This run uses the IHP SG13G2 PDK with a modified .lib file. The gates' delay, capacitance and power values were changed, so the results differ from those of the original IHP SG13G2. The other PDK files (.lef, .gds, wire RC) are unchanged.

**config.mk**
```make
export PLATFORM = ihp-sg13g2
export DESIGN_NAME = wtu_lvl_n
export DESIGN_NICKNAME = d
export VERILOG_FILES = /design/src/rtl/wtu_lvl_n.sv
export SDC_FILE = /design/constraint.sdc
export NUM_CORES = 1
export LEC_CHECK = 0
export BUFFER_PORTS_ARGS = -buffer_cell sg13g2_buf_2
export CAP_MARGIN = 10
export CORE_MARGIN = 25
export CORE_UTILIZATION = 39
export DETAILED_ROUTE_END_ITERATION = 8
export LIB_FILES = /design/modified/sg13g2_stdcell_typ_1p20V_25C.lib
export SLEW_MARGIN = 20
export SYNTH_ARGS = -nofsm -noshare
export SYNTH_HDL_FRONTEND = slang
export SYNTH_SLANG_ARGS = --single-unit
```
**constraint.sdc**
```tcl
create_clock -name clk -period 5.18 [get_ports clk]
set_clock_uncertainty 0.2 [all_clocks]
set_input_delay 0.518 -clock clk [delete_from_list [all_inputs] [get_ports clk]]
set_output_delay 0.518 -clock clk [all_outputs]
set_load 0.1 [all_outputs]
```
**src/rtl/wtu_lvl_n.sv**
```systemverilog
// Multi-level Haar wavelet unit: LEVELS cascaded pair stages, one tagged coefficient stream out.
// One register stage per level; output selection is registered and held while out_ready is low.
module wtu_lvl_n #(
  parameter int DATA_W = 24,
  parameter int LEVELS = 3
) (
  input  logic                     clk,
  input  logic                     rst,
  input  logic signed [DATA_W-1:0] in_data,
  input  logic                     in_valid,
  output logic                     in_ready,
  output logic signed [DATA_W-1:0] out_data,
  output logic [2:0]               out_lvl,
  output logic                     out_hp,
  output logic                     out_valid,
  input  logic                     out_ready
);

  localparam int L = LEVELS;
  typedef logic signed [DATA_W-1:0] smp_t;
  localparam smp_t SMIN = {1'b1, {(DATA_W-1){1'b0}}};
  localparam smp_t SMAX = ~SMIN;

  smp_t       in_reg [L];
  smp_t       a_reg  [L];
  smp_t       hp_reg [L];
  smp_t       lp_reg;
  logic [L-1:0] in_full, have_a, hp_full;
  logic       lp_full;
  logic [2:0] grant;

  smp_t       lp_val   [L];
  smp_t       hp_val   [L];
  smp_t       n_hp_reg [L];
  smp_t       n_lp_reg;
  smp_t       n_data;
  logic [L-1:0] clr_hp, take, pair, load_in, n_hp_full;
  logic [L:0] room;
  logic       hs, clr_lp, n_lp_full, n_found, n_hp;
  logic [2:0] n_grant, n_lvl;

  for (genvar g = 0; g < L; g++) begin : g_arith
    logic signed [DATA_W:0] sum, dif;
    assign sum = {a_reg[g][DATA_W-1], a_reg[g]} + {in_reg[g][DATA_W-1], in_reg[g]};
    assign dif = {a_reg[g][DATA_W-1], a_reg[g]} - {in_reg[g][DATA_W-1], in_reg[g]};
    assign lp_val[g] = sum[DATA_W:1];
    assign hp_val[g] = (dif[DATA_W] != dif[DATA_W-1]) ? (dif[DATA_W] ? SMIN : SMAX)
                                                      : dif[DATA_W-1:0];
  end

  always_comb begin
    hs     = out_valid && out_ready;
    clr_lp = hs && (grant == 3'(L));
    for (int i = 0; i < L; i++) clr_hp[i] = hs && (grant == 3'(i));

    // Walk from the output back so each level sees whether its downstream slot frees up.
    room    = '0;
    take    = '0;
    pair    = '0;
    room[L] = !lp_full || clr_lp;
    for (int i = L - 1; i >= 0; i--) begin
      pair[i] = in_full[i] && have_a[i] && (!hp_full[i] || clr_hp[i]) && room[i+1];
      take[i] = in_full[i] && (!have_a[i] || pair[i]);
      room[i] = !in_full[i] || take[i];
    end
    in_ready = !rst && room[0];

    load_in    = '0;
    load_in[0] = in_valid && in_ready;
    for (int i = 1; i < L; i++) load_in[i] = pair[i-1];

    for (int i = 0; i < L; i++) begin
      n_hp_full[i] = (hp_full[i] && !clr_hp[i]) || pair[i];
      n_hp_reg[i]  = pair[i] ? hp_val[i] : hp_reg[i];
    end
    n_lp_full = (lp_full && !clr_lp) || pair[L-1];
    n_lp_reg  = pair[L-1] ? lp_val[L-1] : lp_reg;

    // Lowest level wins; the low band only when no high band is pending.
    n_found = n_lp_full;
    n_grant = 3'(L);
    n_data  = n_lp_reg;
    n_lvl   = 3'(L);
    n_hp    = 1'b0;
    for (int i = L - 1; i >= 0; i--) begin
      if (n_hp_full[i]) begin
        n_found = 1'b1;
        n_grant = 3'(i);
        n_data  = n_hp_reg[i];
        n_lvl   = 3'(i + 1);
        n_hp    = 1'b1;
      end
    end
  end

  always_ff @(posedge clk) begin
    if (rst) begin
      in_full   <= '0;
      have_a    <= '0;
      hp_full   <= '0;
      lp_full   <= 1'b0;
      out_valid <= 1'b0;
      out_data  <= '0;
      out_lvl   <= '0;
      out_hp    <= 1'b0;
      grant     <= '0;
    end else begin
      in_full <= (in_full & ~take) | load_in;
      have_a  <= have_a ^ take;
      hp_full <= n_hp_full;
      lp_full <= n_lp_full;
      if (!out_valid || out_ready) begin
        out_valid <= n_found;
        grant     <= n_grant;
        if (n_found) begin
          out_data <= n_data;
          out_lvl  <= n_lvl;
          out_hp   <= n_hp;
        end
      end
    end
  end

  always_ff @(posedge clk) begin
    if (load_in[0]) in_reg[0] <= in_data;
    for (int i = 1; i < L; i++) begin
      if (load_in[i]) in_reg[i] <= lp_val[i-1];
    end
    for (int i = 0; i < L; i++) begin
      if (take[i] && !have_a[i]) a_reg[i] <= in_reg[i];
      hp_reg[i] <= n_hp_reg[i];
    end
    lp_reg <= n_lp_reg;
  end

endmodule

```
**ihp-sg13g2_excerpts/config.mk**
```make
# From ihp-sg13g2/config.mk (excerpt)
# A value set with ?= is a default, which the design's own settings replace.
export DONT_USE_CELLS += \
sg13g2_lgcp_1 \
sg13g2_sighold \
sg13g2_slgcp_1 \
sg13g2_dfrbp_2
export IO_PLACER_V ?= Metal2
export IO_PLACER_H ?= Metal3
export MIN_ROUTING_LAYER    ?= Metal2
export MAX_ROUTING_LAYER    ?= Metal5
```
**ihp-sg13g2_excerpts/tech.lef**
```lef
# From ihp-sg13g2/lef/sg13g2_tech.lef (excerpt)
LAYER Metal1
  TYPE ROUTING ;
  DIRECTION HORIZONTAL ;
  PITCH 0.42 ;
  WIDTH 0.16 ;
END Metal1
LAYER Metal2
  TYPE ROUTING ;
  DIRECTION VERTICAL ;
  PITCH 0.48 ;
  WIDTH 0.20 ;
END Metal2
LAYER Metal3
  TYPE ROUTING ;
  DIRECTION HORIZONTAL ;
  PITCH 0.42 ;
  WIDTH 0.20 ;
END Metal3
LAYER Metal4
  TYPE ROUTING ;
  DIRECTION VERTICAL ;
  PITCH 0.48 ;
  WIDTH 0.20 ;
END Metal4
LAYER Metal5
  TYPE ROUTING ;
  DIRECTION HORIZONTAL ;
  PITCH 0.42 ;
  WIDTH 0.20 ;
END Metal5
# From ihp-sg13g2/lef/sg13g2_stdcell.lef (excerpt)
SITE CoreSite
  CLASS CORE ;
  SIZE 0.48 BY 3.78 ;
END CoreSite
```
**ihp-sg13g2_excerpts/setRC.tcl**
```tcl
# From ihp-sg13g2/setRC.tcl (excerpt)
# kohm/um and pF/um, for estimates until the routed wires are extracted.
set_layer_rc -layer Metal2 -resistance 2.53519E-03 -capacitance 1.69121E-04
set_layer_rc -layer Metal3 -resistance 1.54329E-03 -capacitance 1.82832E-04
set_layer_rc -layer Metal4 -resistance 6.31424E-04 -capacitance 1.66454E-04
set_layer_rc -layer Metal5 -resistance 6.84051E-04 -capacitance 8.57431E-05
set_wire_rc -signal -resistance 2.07259E-03 -capacitance 1.73072E-04
set_wire_rc -clock -resistance 2.48603E-03 -capacitance 1.44812E-04
```
**ihp-sg13g2_excerpts/modified/cells.lib**
```liberty
/* modified .lib: these are not the original PDK's values */
/* An excerpt, not the whole library; the values are the modified ones that the flow read. Cells:
   for some kinds of gate, the type with the most instances after synthesis of the first run. It
   also covers part of the worst setup path after layout of the first run. Some of that path's arcs
   have their delay table, with only the index points near the path's slews and loads. Of an arc's
   conditions, only those that set its delay on the path are kept. Further tables are examples, with
   their first few index points only. Everything else is left out. */
/* /design/modified/sg13g2_stdcell_typ_1p20V_25C.lib (modified) */
library (sg13g2_stdcell_typ_1p20V_25C) {
  delay_model : table_lookup;
  capacitive_load_unit (1,pf);
  leakage_power_unit : "1pW";
  time_unit : "1ns";
  voltage_unit : "1V";
  nom_voltage : 1.2;
  power_lut_template (POWER_7x7ds1) {
    variable_1 : input_transition_time;
    variable_2 : total_output_net_capacitance;
  }
  lu_table_template (TIMING_DELAY_7x7ds1) {
    variable_1 : input_net_transition;
    variable_2 : total_output_net_capacitance;
  }
  power_lut_template (passive_POWER_7x1ds1) {
    variable_1 : input_transition_time;
  }
  cell (sg13g2_a21oi_1) {
    area : 9.072;
    cell_leakage_power : 192.321;
    pin (Y) {
      direction : "output";
      function : "!((A1*A2)+B1)";
    }
    pin (A1) {
      direction : "input";
      capacitance : 0.00379754;
    }
    pin (A2) {
      direction : "input";
      capacitance : 0.00384236;
    }
    pin (B1) {
      direction : "input";
      capacitance : 0.00362665;
    }
  }
  cell (sg13g2_a221oi_1) {
    area : 14.5152;
    pin (Y) {
      direction : "output";
      function : "!((A1*A2)+(B1*B2)+C1)";
      timing () {
        related_pin : "B2";
        timing_sense : negative_unate;
        timing_type : combinational;
        when : "(A1 * !A2 * B1 * !C1)";
        cell_fall (TIMING_DELAY_7x7ds1) {
          index_1 ("0.174, 0.3294, 0.6408");
          index_2 ("0.001, 0.0234");
          values ( \
            "0.176748, 0.377918", \
            "0.227698, 0.47297", \
            "0.298144, 0.623017" \
          );
        }
      }
    }
    pin (A1) {
      direction : "input";
      capacitance : 0.00373785;
    }
    pin (A2) {
      direction : "input";
      capacitance : 0.00378311;
    }
    pin (B1) {
      direction : "input";
      capacitance : 0.00368491;
    }
    pin (B2) {
      direction : "input";
      capacitance : 0.00380594;
    }
    pin (C1) {
      direction : "input";
      capacitance : 0.00359843;
    }
  }
  cell (sg13g2_and2_1) {
    area : 9.072;
    cell_leakage_power : 161.004;
    pin (X) {
      direction : "output";
      function : "(A*B)";
      timing () {
        related_pin : "A";
        timing_sense : positive_unate;
        timing_type : combinational;
        cell_fall (TIMING_DELAY_7x7ds1) {
          index_1 ("0.0966, 0.174");
          index_2 ("0.001, 0.0234");
          values ( \
            "0.138504, 0.226763", \
            "0.170714, 0.261441" \
          );
        }
      }
    }
    pin (A) {
      direction : "input";
      capacitance : 0.00256799;
    }
    pin (B) {
      direction : "input";
      capacitance : 0.00256148;
    }
  }
  cell (sg13g2_buf_1) {
    area : 7.2576;
    cell_leakage_power : 274.689;
    pin (X) {
      direction : "output";
      function : "A";
    }
    pin (A) {
      direction : "input";
      capacitance : 0.0027387;
    }
  }
  cell (sg13g2_buf_2) {
    area : 9.072;
    pin (X) {
      direction : "output";
      function : "A";
      timing () {
        related_pin : "A";
        timing_sense : positive_unate;
        timing_type : combinational;
        cell_rise (TIMING_DELAY_7x7ds1) {
          index_1 ("0.0966, 0.174, 0.3294, 0.6408");
          index_2 ("0.001, 0.0468, 0.078, 0.1296");
          values ( \
            "0.156159, 0.275087, 0.348095, 0.468169", \
            "0.196614, 0.318016, 0.391136, 0.511359", \
            "0.255163, 0.383627, 0.455556, 0.57508", \
            "0.335565, 0.480541, 0.551715, 0.670042" \
          );
        }
      }
    }
    pin (A) {
      direction : "input";
      capacitance : 0.0031693;
    }
  }
  cell (sg13g2_dfrbpq_1) {
    area : 48.9888;
    cell_leakage_power : 735.143;
    pin (Q) {
      direction : "output";
      function : "IQ";
      timing () {
        related_pin : "CLK";
        timing_sense : non_unate;
        timing_type : rising_edge;
        cell_fall (TIMING_DELAY_7x7ds1) {
          index_1 ("0.0186, 0.0966");
          index_2 ("0.001, 0.0234, 0.039");
          values ( \
            "0.166628, 0.225847, 0.263229", \
            "0.207246, 0.266601, 0.304131" \
          );
        }
      }
    }
    pin (CLK) {
      direction : "input";
      capacitance : 0.00326822;
      internal_power () {
        rise_power (passive_POWER_7x1ds1) {
          index_1 ("0.0186, 0.0966, 0.174");
          values ( \
            "0.0119305, 0.0115133, 0.0115419" \
          );
        }
      }
    }
    pin (D) {
      direction : "input";
      capacitance : 0.00167515;
    }
    pin (RESET_B) {
      direction : "input";
      capacitance : 0.00600226;
    }
    ff (IQ,IQN) {
      clear : "RESET_B'";
      clocked_on : "CLK";
      next_state : "D";
    }
  }
  cell (sg13g2_inv_1) {
    area : 5.4432;
    cell_leakage_power : 81.2741;
    pin (Y) {
      direction : "output";
      function : "!(A)";
      timing () {
        related_pin : "A";
        timing_sense : negative_unate;
        timing_type : combinational;
        cell_rise (TIMING_DELAY_7x7ds1) {
          index_1 ("0.0186, 0.0966");
          index_2 ("0.001, 0.0234, 0.039");
          values ( \
            "0.0203591, 0.0840479, 0.126856", \
            "0.0394351, 0.126105, 0.170619" \
          );
        }
      }
    }
    pin (A) {
      direction : "input";
      capacitance : 0.00364166;
    }
  }
  cell (sg13g2_mux2_1) {
    area : 18.144;
    cell_leakage_power : 399.069;
    pin (X) {
      direction : "output";
      function : "(!S*A0)+(S*A1)";
      timing () {
        related_pin : "A0";
        timing_sense : positive_unate;
        timing_type : combinational;
        cell_rise (TIMING_DELAY_7x7ds1) {
          index_1 ("0.0186, 0.0966, 0.174");
          index_2 ("0.001, 0.0234");
          values ( \
            "0.0785401, 0.148746", \
            "0.113845, 0.184382", \
            "0.13787, 0.209294" \
          );
        }
      }
    }
    pin (A0) {
      direction : "input";
      capacitance : 0.00330885;
    }
    pin (A1) {
      direction : "input";
      capacitance : 0.00343269;
    }
    pin (S) {
      direction : "input";
      capacitance : 0.00600987;
    }
  }
  cell (sg13g2_nand2_1) {
    area : 7.2576;
    cell_leakage_power : 110.494;
    pin (Y) {
      direction : "output";
      function : "!(A*B)";
      internal_power () {
        related_pin : "B";
        rise_power (POWER_7x7ds1) {
          index_1 ("0.0186, 0.0966");
          index_2 ("0.001, 0.0234, 0.039");
          values ( \
            "0.00266623, 0.00286789, 0.00283415", \
            "0.00245771, 0.00268182, 0.00268893" \
          );
        }
      }
    }
    pin (A) {
      direction : "input";
      capacitance : 0.00380943;
    }
    pin (B) {
      direction : "input";
      capacitance : 0.00393112;
    }
  }
  cell (sg13g2_nand4_1) {
    area : 10.8864;
    pin (Y) {
      direction : "output";
      function : "!(A*B*C*D)";
      timing () {
        related_pin : "B";
        timing_sense : negative_unate;
        timing_type : combinational;
        cell_fall (TIMING_DELAY_7x7ds1) {
          index_1 ("0.174, 0.3294");
          index_2 ("0.001, 0.0234");
          values ( \
            "0.116691, 0.314711", \
            "0.14359, 0.370496" \
          );
        }
      }
    }
    pin (A) {
      direction : "input";
      capacitance : 0.00378976;
    }
    pin (B) {
      direction : "input";
      capacitance : 0.00397365;
    }
    pin (C) {
      direction : "input";
      capacitance : 0.00399837;
    }
    pin (D) {
      direction : "input";
      capacitance : 0.00395913;
    }
  }
  cell (sg13g2_nor2_1) {
    area : 7.2576;
    cell_leakage_power : 135.995;
    pin (Y) {
      direction : "output";
      function : "!(A+B)";
    }
    pin (A) {
      direction : "input";
      capacitance : 0.00331434;
    }
    pin (B) {
      direction : "input";
      capacitance : 0.00318178;
    }
  }
  cell (sg13g2_nor2b_2) {
    area : 12.7008;
    pin (Y) {
      direction : "output";
      function : "!(A+!B_N)";
      timing () {
        related_pin : "B_N";
        timing_sense : positive_unate;
        timing_type : combinational;
        cell_fall (TIMING_DELAY_7x7ds1) {
          index_1 ("0.0186, 0.0966");
          index_2 ("0.001, 0.0468");
          values ( \
            "0.090364, 0.167412", \
            "0.137824, 0.216226" \
          );
        }
      }
    }
    pin (A) {
      direction : "input";
      capacitance : 0.0061821;
    }
    pin (B_N) {
      direction : "input";
      capacitance : 0.00292171;
    }
  }
  cell (sg13g2_o21ai_1) {
    area : 9.072;
    cell_leakage_power : 145.636;
    pin (Y) {
      direction : "output";
      function : "!((A1+A2)*B1)";
      timing () {
        related_pin : "A1";
        timing_sense : negative_unate;
        timing_type : combinational;
        cell_rise (TIMING_DELAY_7x7ds1) {
          index_1 ("0.0966, 0.174, 0.3294");
          index_2 ("0.001, 0.0234");
          values ( \
            "0.174487, 0.468539", \
            "0.208408, 0.51929", \
            "0.256529, 0.612173" \
          );
        }
      }
      internal_power () {
        related_pin : "B1";
        rise_power (POWER_7x7ds1) {
          index_1 ("0.0186, 0.0966");
          index_2 ("0.001, 0.0234");
          values ( \
            "0.0025029, 0.00326191", \
            "0.00227624, 0.00291308" \
          );
        }
      }
    }
    pin (A1) {
      direction : "input";
      capacitance : 0.00458531;
    }
    pin (A2) {
      direction : "input";
      capacitance : 0.00454322;
    }
    pin (B1) {
      direction : "input";
      capacitance : 0.0043651;
    }
  }
  cell (sg13g2_or2_1) {
    area : 9.072;
    cell_leakage_power : 143.619;
    pin (X) {
      direction : "output";
      function : "(A+B)";
      timing () {
        related_pin : "A";
        timing_sense : positive_unate;
        timing_type : combinational;
        cell_rise (TIMING_DELAY_7x7ds1) {
          index_1 ("0.0186, 0.0966");
          index_2 ("0.001, 0.0234");
          values ( \
            "0.103151, 0.223884", \
            "0.171161, 0.292851" \
          );
        }
      }
    }
    pin (A) {
      direction : "input";
      capacitance : 0.00362906;
    }
    pin (B) {
      direction : "input";
      capacitance : 0.00337677;
    }
  }
  cell (sg13g2_tiehi) {
    area : 7.2576;
    cell_leakage_power : 108.584;
    pin (L_HI) {
      direction : "output";
      function : "1";
    }
  }
  cell (sg13g2_xnor2_1) {
    area : 14.5152;
    cell_leakage_power : 229.825;
    pin (Y) {
      direction : "output";
      function : "!(A^B)";
      timing () {
        related_pin : "A";
        timing_sense : non_unate;
        timing_type : combinational;
        cell_rise (TIMING_DELAY_7x7ds1) {
          index_1 ("0.0186, 0.0966");
          index_2 ("0.001, 0.0234, 0.039");
          values ( \
            "0.0625555, 0.214377, 0.317799", \
            "0.0942285, 0.25137, 0.355211" \
          );
        }
      }
    }
    pin (A) {
      direction : "input";
      capacitance : 0.00618397;
    }
    pin (B) {
      direction : "input";
      capacitance : 0.00559714;
    }
  }
}
```
The following results are with the modified .lib, not the original.
# Use of the excerpt's cells after synthesis of the first run
# synth_cell_usage
cell	n	total_area_um2
nand2_1	293	2126.5
o21ai_1	286	2594.6
dfrbpq_1	280	13716.9
buf_1	213	1545.9
nor2_1	177	1284.6
inv_1	158	860.0
a21oi_1	127	1152.1
xnor2_1	112	1625.7
a221oi_1	88	1277.3
mux2_1	66	1197.5
and2_1	46	417.3
buf_2	32	290.3
or2_1	24	217.7
nand4_1	14	152.4
nor2b_2	1	12.7
tiehi	1	7.3
types not in the excerpt (21)	505	5560.0
total	2423	34038.9

# Cell delays on the worst setup path of the routed design of the first run
# Loads are pin plus wire capacitance. Wire resistance can move a delay away from a plain table lookup.
# layout_launch
kind	reg2reg
launch_clock_arrival_ns	0.5278
# layout_path_arcs
cell	pins	edges	wire_delay_in_ns	in_slew_ns	output_load_pF	arc_delay_ns
dfrbpq_1	CLK -> Q	rise -> fall	0.0000	0.0453	0.0079	0.1986
nor2b_2	B_N -> Y	fall -> fall	0.0001	0.0357	0.0097	0.1155
o21ai_1	A2 -> Y	fall -> rise	0.0001	0.0418	0.0090	0.2268
a21oi_1	A2 -> Y	rise -> fall	0.0000	0.2310	0.0048	0.2157
o21ai_1	A2 -> Y	fall -> rise	0.0000	0.1295	0.0052	0.2350
o21ai_1	B1 -> Y	rise -> fall	0.0000	0.1878	0.0198	0.3307
o21ai_1	A1 -> Y	fall -> rise	0.0002	0.2855	0.0112	0.3994
nand4_1	B -> Y	rise -> fall	0.0001	0.3113	0.0165	0.2951
a221oi_1	B2 -> Y	fall -> rise	0.0004	0.2411	0.0136	0.5152
a221oi_1	B2 -> Y	rise -> fall	0.0003	0.4261	0.0089	0.3453
o21ai_1	A2 -> Y	fall -> rise	0.0001	0.2432	0.0093	0.3545
buf_2	A -> X	rise -> rise	0.0001	0.2886	0.0311	0.3225
buf_2	A -> X	rise -> rise	0.0012	0.1317	0.0478	0.2963
o21ai_1	B1 -> Y	rise -> fall	0.0010	0.1748	0.0038	0.1450
and2_1	A -> X	fall -> fall	0.0000	0.1092	0.0137	0.1940
a221oi_1	A1 -> Y	fall -> rise	0.0002	0.0814	0.0069	0.3224
a221oi_1	B1 -> Y	rise -> fall	0.0001	0.2925	0.0032	0.2346
# layout_path_end
t_arrival_ns	5.2785
required_time_ns	5.3235
slack_ns	0.0450

The following results are with the modified .lib, not the original.
==> results.json, run 1 <==
{
  "status": "complete, no violations",
  "p_total_mw": 10.1,
  "power.leakage_nw": 5690,
  "grt_busiest_layer": "Metal2",
  "seqCellArea_um2": 13700,
  "hold_viol": 0,
  "final_common_cell": "nand2_1",
  "use_metal4_pct": 0.143,
  "clk_path_buf_depth": 3,
  "critPathKind": "reg -> reg",
  "slowest_stage": "a221oi_1",
  "final_cell_mix": "291 x nand2_1, 286 x o21ai_1, 280 x tiehi, 272 x dfrbpq_1, 243 x buf_1",
  "worstReg2RegStart": "a_reg[0][31]",
  "initial_core_util_pct": 39.7,
  "finalNetCount": 2883,
  "antenna_cells": 0,
  "wl_mm": 69.7,
  "die_area_um2": 119000,
  "grt_max_degree": 9,
  "htree_levels": 3,
  "r2r-end": "out_data[5]",
  "cp-startpoint": "a_reg[0][31]",
  "tightest_slew_ps": 816,
  "cp.required_ps": 5320,
  "synth_top_area_share_pct": 40.3,
  "fillers": 5184,
  "reg2regPathDepth": 16,
  "synth.distinct_cells": 37,
  "clkLatencyLatePin_ps": 530,
  "worstPathMaxFanout": 8,
  "crit_path_max_incr_delay_ps": 520,
  "crit_path_frequent_cell": "o21ai_1",
  "slew_headroom_pct": 67.5,
  "setup-tns-final_ps": 0,
  "rrSetupSlack_ps": 50,
  "clkTransAtPathRegs_ps": 50,
  "drtIter0Drc": 1028,
  "multi_input_area_um2": 17400,
  "holdWs_ps": 160,
  "synth.avg_cell_area_um2": 14.0,
  "synth.area.top_cells": "dfrbpq_1 40%, o21ai_1 7.6%, nand2_1 6.2%, xnor2_1 4.8%, buf_1 4.5%",
  "core_area_um2": 85800,
  "hpwl_mm": 55.5,
  "fmax_mhz": 195,
  "vias": 17000,
  "metal2_usage_pct": 17.0,
  "ir_drop_uv": 10100,
  "drive_gt1_share_pct": 6.44,
  "syn_inst": 2423,
  "maxCapViolations": 0,
  "area_delta_synth_final_pct": 16.2,
  "finalWeightedCongestion": 0.453,
  "placed_cells": 2712,
  "grt_overflow": 0,
  "final_cells": 2858,
  "setup.worst_path.end": "out_data[5]",
  "root_buffer": "buf_16",
  "min_period_ps": 5130,
  "synth_ff_type": "dfrbpq_1",
  "grt_pass1_wl_mm": 107,
  "die_w_um": 345,
  "yosys_warnings": 4,
  "hold_path.class": "reg -> reg",
  "synth_seq_cells": 280,
  "pin_count": 58,
  "hp-start": "in_reg[0][16]",
  "drt_pass1_iterations": 5,
  "rsz0062_at_grt": "yes",
  "cp_top_family": "compound AO/OA/AOI/OAI gates",
  "grt_pass1_vias": 16700,
  "numPortBuffers": 56,
  "die_h_um": 345,
  "yosysTopAreaCell": "dfrbpq_1",
  "final_max_slew_viol_count": 0,
  "path_cells": "nor2b_2, o21ai_1, a21oi_1, o21ai_1, o21ai_1, o21ai_1, nand4_1, a221oi_1, a221oi_1, o21ai_1, buf_2, buf_2, o21ai_1, and2_1, a221oi_1, a221oi_1",
  "critPathCaptureType": "flop",
  "wire_per_inst_um": 24.4,
  "cts_tree": "done",
  "synth_area_um2": 34000,
  "metal3_usage_pct": 12.8,
  "antenna_found_initial": 0,
  "drcViolationCount": 0,
  "grtUsageTotal_pct": 7.41,
  "power_density_nw_per_um2": 256,
  "setup.worst_path.start_class": "flop",
  "crit_cells": 16,
  "nWellTaps": 0,
  "fin_crit_sh_pct": 99.1,
  "path_buf_inv": 2,
  "viasPerCell": 5.95,
  "setup_viol": 0,
  "cts_buffers": 44,
  "yosysSeqAreaShare_pct": 40.3,
  "clock-sinks": 280,
  "whs_path_depth": 1,
  "fanout_violations": 0,
  "num_rows": 77,
  "cp.arrival_ps": 5280,
  "ant_nets": 0
}
-- through the flow --
| stage | instance area (µm²) | setup slack (ps) | util [%] |
|---|---|---|---|
| CTS | 38800 | 0.0724 | 45.3 |
| floorplan | 36100 | 305 | - |
| detailed placement | 36100 | -300 | 42.1 |
| global placement | 36100 | -196 | 42.1 |
| finish | 39600 | 45.1 | 46.1 |
| global route | 39600 | -446 | 46.1 |
-- synth_stat cells (24+ instances only) --
master,count
mux2_1,66
and2_1,46
nor2b_1,69
a21o_1,44
or2_1,24
nand2b_1,78
xnor2_1,112
nand2_1,293
a21oi_1,127
inv_1,158
dfrbpq_1,280
xor2_1,53
a22oi_1,77
nor3_1,50
nand3_1,56
a221oi_1,88
buf_1,213
buf_2,32
nor2_1,177
o21ai_1,286
-- timing repair --
action,in CTS,in global routing
hold buffers,25,1
setup buffers,5,66
hold endpoints to repair,25,1
resized for setup,4,44
endpoints found under the setup margin,36,48
pin swaps,6,58
gates cloned,0,0
-- power by group --
part,switching [mW],internal [mW],total [mW]
Sequential,0.297,3.60,3.90
Clock,0.778,2.24,3.02
Combinational,1.76,1.45,3.20
-- how the worst min path moves through the flow --
stage / end
final: in_reg[0][16]
after global routing: in_reg[0][16]
after CTS: in_full[0]
after detailed placement: in_reg[0][16]
after global placement: in_reg[0][39]
after floorplan: lp_reg[17]
-- area by class of cell --
type,instances,share of cell area [%]
multi-input cells,1721,44.0
flip-flops and latches,280,34.7
repair buffers,369,8.37
clock buffers,49,5.62
tie cells,281,5.15
inverters,158,2.17
-- cell families after synthesis --
logic type,count (synthesis),synth area share (%)
multiplexers,66,3.52
flip-flops,280,40.3
AND/OR/NAND/NOR,864,21.2
buffers and inverters,420,8.83
AO/OA/AOI/OAI,626,19.0
other,2,0.0426
XOR/XNOR,165,7.04
-- layer usage --
layer / routed length (µm) / share of wire, %
Metal3: 32500 / 47
Metal2: 35000 / 50
Metal5: 65 / 0.093
Metal4: 2140 / 3.1
Note: power is estimated with default switching activity, not from simulation.
==> run 2: changes to the inputs <==
Settings changed: ABC_AREA from default to 1.
The following results are with the modified .lib, not the original.
==> results.json, run 2 <==
{
  "wl_mm": 61.5,
  "rsz0062_at_grt": "no",
  "synth_seq_cells": 280,
  "post_cts_resized": 0,
  "yosysSeqAreaShare_pct": 42.7,
  "fanout_violations": 0,
  "fillers": 5077,
  "hold_viol": 0,
  "drive_gt1_share_pct": 9.36,
  "tightest_slew_ps": 671,
  "synth.area.top_cells": "dfrbpq_1 43%, nand2_1 17%, inv_1 5.5%, nand3_1 5.1%, o21ai_1 4.7%",
  "synth.distinct_cells": 34,
  "min_period_ps": 4370,
  "hpwl_mm": 50.9,
  "yosysTopAreaCell": "dfrbpq_1",
  "fmax_mhz": 229,
  "finalWeightedCongestion": 0.481,
  "vias": 14900,
  "drtIter0Drc": 725,
  "num_rows": 75,
  "fin_crit_sh_pct": 84.4,
  "status": "complete, no violations",
  "power.leakage_nw": 5410,
  "pin_count": 58,
  "syn_inst": 2451,
  "final_common_cell": "nand2_1",
  "grt_max_degree": 9,
  "grt_overflow": 0,
  "place_area_um2": 33900,
  "maxCapViolations": 0,
  "grt_pass1_wl_mm": 96.5,
  "synthTopCellsByCount": "767 x nand2_1, 324 x inv_1, 280 x dfrbpq_1",
  "critPathKind": "reg -> reg",
  "drt_pass1_iterations": 5,
  "clkLatencyLatePin_ps": 530,
  "die_h_um": 337,
  "grt_pass1_vias": 15100,
  "synth.avg_cell_area_um2": 13.1,
  "setup.worst_path.start_class": "flop",
  "clock-sinks": 280,
  "grtUsageTotal_pct": 7.17,
  "wire_per_inst_um": 21.6,
  "synth_ff_type": "dfrbpq_1",
  "crit_path_max_incr_delay_ps": 350,
  "root_buffer": "buf_16",
  "htree_levels": 3,
  "crit_path_frequent_cell": "nand3_1",
  "antenna_cells": 0,
  "hold_path.class": "in -> reg",
  "final_max_slew_viol_count": 0,
  "clkTransAtPathRegs_ps": 50,
  "slowest_stage": "buf_1",
  "synth_area_um2": 32100,
  "slew_headroom_pct": 73.2,
  "setup-tns-final_ps": 0,
  "yosys_warnings": 4,
  "ant_nets": 0,
  "area_delta_synth_final_pct": 12.7,
  "cts_buffers": 44,
  "critPathCaptureType": "flop",
  "design_area_um2": 36200,
  "numPortBuffers": 56,
  "viasPerCell": 5.25,
  "worstPathMaxFanout": 7,
  "ir_drop_uv": 15700,
  "die_area_um2": 113000,
  "nWellTaps": 0,
  "initial_core_util_pct": 39.6,
  "power_density_nw_per_um2": 221,
  "synth_most_common_cell": "nand2_1",
  "p_total_mw": 8.01,
  "synth_top_area_share_pct": 42.7,
  "antenna_found_initial": 0,
  "core_area_um2": 81100,
  "cts_tree": "done",
  "cp.arrival_ps": 4570,
  "die_w_um": 337,
  "clk_path_buf_depth": 3,
  "final_cell_mix": "767 x nand2_1, 324 x inv_1, 280 x dfrbpq_1, 280 x tiehi, 181 x nand3_1",
  "setup_viol": 0,
  "finalNetCount": 2866,
  "drcViolationCount": 0,
  "cp.required_ps": 5380
}
==> run 2: cell types whose count changed after synthesis, moves of 82 or more <==
cell / before / now
a221oi_1: 88 / 1
o21ai_1: 286 / 167
nand3_1: 56 / 181
nand2_2: 1 / 83
nand2_1: 293 / 767
inv_1: 158 / 324
buf_1: 213 / 43
==> run 2: what timing repair did <==
| action | in CTS | in global routing |
|---|---|---|
| endpoints found under the hold margin | 5 | 0 |
| setup buffers | 0 | 0 |
| hold buffers | 5 | 0 |
==> run 2: per-layer routing <==
layer   wire [µm]  GRT usage, %  vias up
Metal5          0             0        -
Metal4       1280             0        0
Metal3      26800          11.5      213
Metal2      33400          17.8     6490
Metal1          -             -     8209
==> run 2: cell type report <==
type                            count  area, µm²  share of cell area [%]
Sequential cell                   280      13700                    37.9
Timing Repair Buffer              164       1340                    3.70
Multi-Input combinational cell   1705      14800                    40.9
Inverter                          362       2070                    5.73
Clock buffer                       49       2220                    6.14
Tie cell                          281       2040                    5.64
==> run 2: logic make-up (layout without fill, tap and decap cells) <==
group           after synthesis  in the layout  share of synthesized area [%]
simple gates               1362           1362                           34.4
compound gates              255            255                           7.61
buf+inv                     464            575                           11.1
xor+xnor                     83             83                           3.75
mux                           5              5                          0.283
other cells                   2            281                         0.0452
flops                       280            280                           42.7
==> run 2: worst max-delay path, delay by kind of cell (launching register included) <==
family                 cells  cell delay [ps]
and+or+nand+nor           33             3140
buffers and inverters      3              640
DFF                        1              250
==> run 2: where the power goes <==
part	switching [mW]	internal [mW]
clock	0.770	2.24
sequential	0.129	3.41
combinational	0.867	0.585
==> run 2: final timing paths <==
check	end	cells after the start	slack, ps	from
worst max-delay path	out_data[14]	36	810	in_reg[0][49]
worst min-delay path	in_reg[0][11]	3	60	in_data[11]
worst max register to register	out_data[14]	36	810	in_reg[0][49]
worst min register to register	lp_reg[19]	1	160	lp_reg[19]
==> run 2: metrics by stage <==
stage / std cells / util [%] / hold slack [ps] / setup slack [ps]
6_report: 2841 / 44.6 / 64.6 / 806
3_3_place_gp: 2787 / 41.8 / 154 / 899
2_1_floorplan: 2730 / - / 103 / 1470
3_5_place_dp: 2787 / 41.8 / 156 / 837
5_1_grt: 2841 / 44.6 / 3.81 / 335
4_1_cts: 2841 / 44.6 / 3.35 / 795
==> run 3: changes to the inputs <==
Settings changed: ABC_AREA 1 to 0.
Clock period 5.18 ns to 4.6 ns, I/O delays scaled along.
The following results are with the modified .lib, not the original.
==> results.json, run 3 (same netlist as run 1, synthesis figures left out) <==
{
  "area_delta_synth_final_pct": 24.9,
  "antenna_found_initial": 0,
  "status": "finished, violations left",
  "grtUsageTotal_pct": 7.94,
  "ant_nets": 0,
  "hold_viol": 0,
  "setup.worst_path.start_class": "flop",
  "viasPerCell": 5.74,
  "seq_power_share_pct": 35.8,
  "slew_headroom_pct": 67.4,
  "min_period_ps": 5350,
  "fin_crit_sh_pct": 116,
  "drcViolationCount": 0,
  "holdWs_ps": 171,
  "wire_per_inst_um": 23.4,
  "final_cell_mix": "495 x buf_1, 292 x nand2_1, 286 x o21ai_1, 280 x tiehi, 273 x dfrbpq_1",
  "clkLatencyLatePin_ps": 540,
  "fillers": 5011,
  "final_common_cell": "buf_1",
  "pin_count": 58,
  "hp-start": "hp_reg[0][15]",
  "path_buf_inv": 9,
  "die_area_um2": 119000,
  "cts_buffers": 44,
  "cp.arrival_ps": 5500,
  "core_area_um2": 85800,
  "maxCapViolations": 0,
  "p_switching_mw": 3.40,
  "clk_path_buf_depth": 3,
  "root_buffer": "buf_16",
  "placed_cells": 2939,
  "grt_pass1_vias": 17900,
  "pre_cts_ws_ps": -953,
  "power.leakage_nw": 5470,
  "hpwl_mm": 58.3,
  "clkTransAtPathRegs_ps": 50,
  "design_area_um2": 42500,
  "critPathKind": "reg -> reg",
  "internal_power_mw": 8.75,
  "grt_max_degree": 9,
  "violations": "setup timing",
  "rsz0062_at_grt": "yes",
  "path_cells": "nor2b_2, o21ai_1, a21oi_2, buf_1, nor4_2, o21ai_1, buf_2, nand4_1, a221oi_1, buf_2, o21ai_1, a221oi_1, a22oi_1, buf_8, buf_1, buf_8, buf_8, buf_16, buf_4, a21oi_2, nand2b_1, a221oi_1",
  "cp-startpoint": "in_reg[0][0]",
  "critPathCaptureType": "flop",
  "die_w_um": 345,
  "finalWeightedCongestion": 0.477,
  "grt_overflow": 0,
  "power_density_nw_per_um2": 286,
  "fmax_mhz": 187,
  "numPortBuffers": 56,
  "cp.required_ps": 4740,
  "p_sw_share_pct": 28.0,
  "tightest_slew_ps": 818,
  "cp_top_family": "compound AO/OA/AOI/OAI gates",
  "setup_slack_ps": -753,
  "num_rows": 77,
  "hold_path.class": "reg -> reg",
  "ir_drop_uv": 8530,
  "vias": 18100,
  "cts_tree": "done",
  "fanout_violations": 0,
  "drive_gt1_share_pct": 8.51,
  "setup_viol": 64,
  "crit_path_max_incr_delay_ps": 430,
  "die_h_um": 345,
  "htree_levels": 3,
  "worstPathMaxFanout": 5,
  "clock-sinks": 280,
  "finalNetCount": 3186,
  "slowest_stage": "a22oi_1",
  "place_area_um2": 38000,
  "drtIter0Drc": 1065,
  "initial_core_util_pct": 39.7,
  "grt_pass1_wl_mm": 115,
  "final_cells": 3161,
  "clock_power_share_pct": 28.0,
  "final_max_slew_viol_count": 0,
  "wl_mm": 74.1,
  "antenna_cells": 0,
  "nWellTaps": 0,
  "worstReg2RegStart": "in_reg[0][0]",
  "p_comb_share_pct": 36.2,
  "drt_pass1_iterations": 4
}
run 3: final timing paths:
kind | to | slack (ps) | cells past startpoint
setup / recovery | out_data[10] | -750 | 22
hold / removal | hp_reg[0][15] | 170 | 2
setup reg to reg | out_data[10] | -750 | 22
hold reg to reg | hp_reg[0][15] | 170 | 2
run 3: layout make-up:
cell class | instances | area [µm²] | share of cell area, %
sequential | 280 | 13700 | 32.3
multi-input combinational | 1721 | 17600 | 41.3
timing repair buffer | 672 | 6090 | 14.3
clock buffer | 49 | 2220 | 5.23
inverter | 158 | 860 | 2.02
tie | 281 | 2040 | 4.80
run 3: metrics by stage:
step	setup TNS [ps]	utilization (%)	power, mW
after detailed placement	-15600	44.3	8.25
after CTS	-17470	48.7	12.0
after floorplan	-1450	-	7.27
final	-29980	49.6	12.2
after global routing	-55310	49.6	12.7
after global placement	-7780	44.3	8.16
run 3: routing by layer:
metal,up-vias,routed length [µm],GRT usage (%)
Metal1,9555,-,-
Metal2,8113,37400,18.7
Metal3,461,34100,13.4
Metal4,2,2610,0.107
Metal5,-,15,0
run 3: worst min-delay path, cell delays in order, from the launching register on:
cell and delay (ps):
dfrbpq_1 210, nand2_1 40, o21ai_1 70
run 3: what timing repair did:
| item | 4_1_cts | 5_1_grt |
|---|---|---|
| hold endpoints to repair | 28 | 0 |
| hold buffers | 27 | 0 |
| pin swaps | 65 | 86 |
| setup buffers | 115 | 74 |
| gates cloned | 0 | 0 |
| setup endpoints to repair | 54 | 109 |
| resized for setup | 43 | 89 |
run 3: power by group through the flow:
stage / logic [mW] / clock network [mW] / registers (mW)
after floorplan: 3.04 / 0 / 4.23
after detailed placement: 3.86 / 0 / 4.39
final: 4.40 / 3.41 / 4.35
after global routing: 4.79 / 3.52 / 4.39
after global placement: 3.79 / 0 / 4.37
after CTS: 4.20 / 3.42 / 4.35
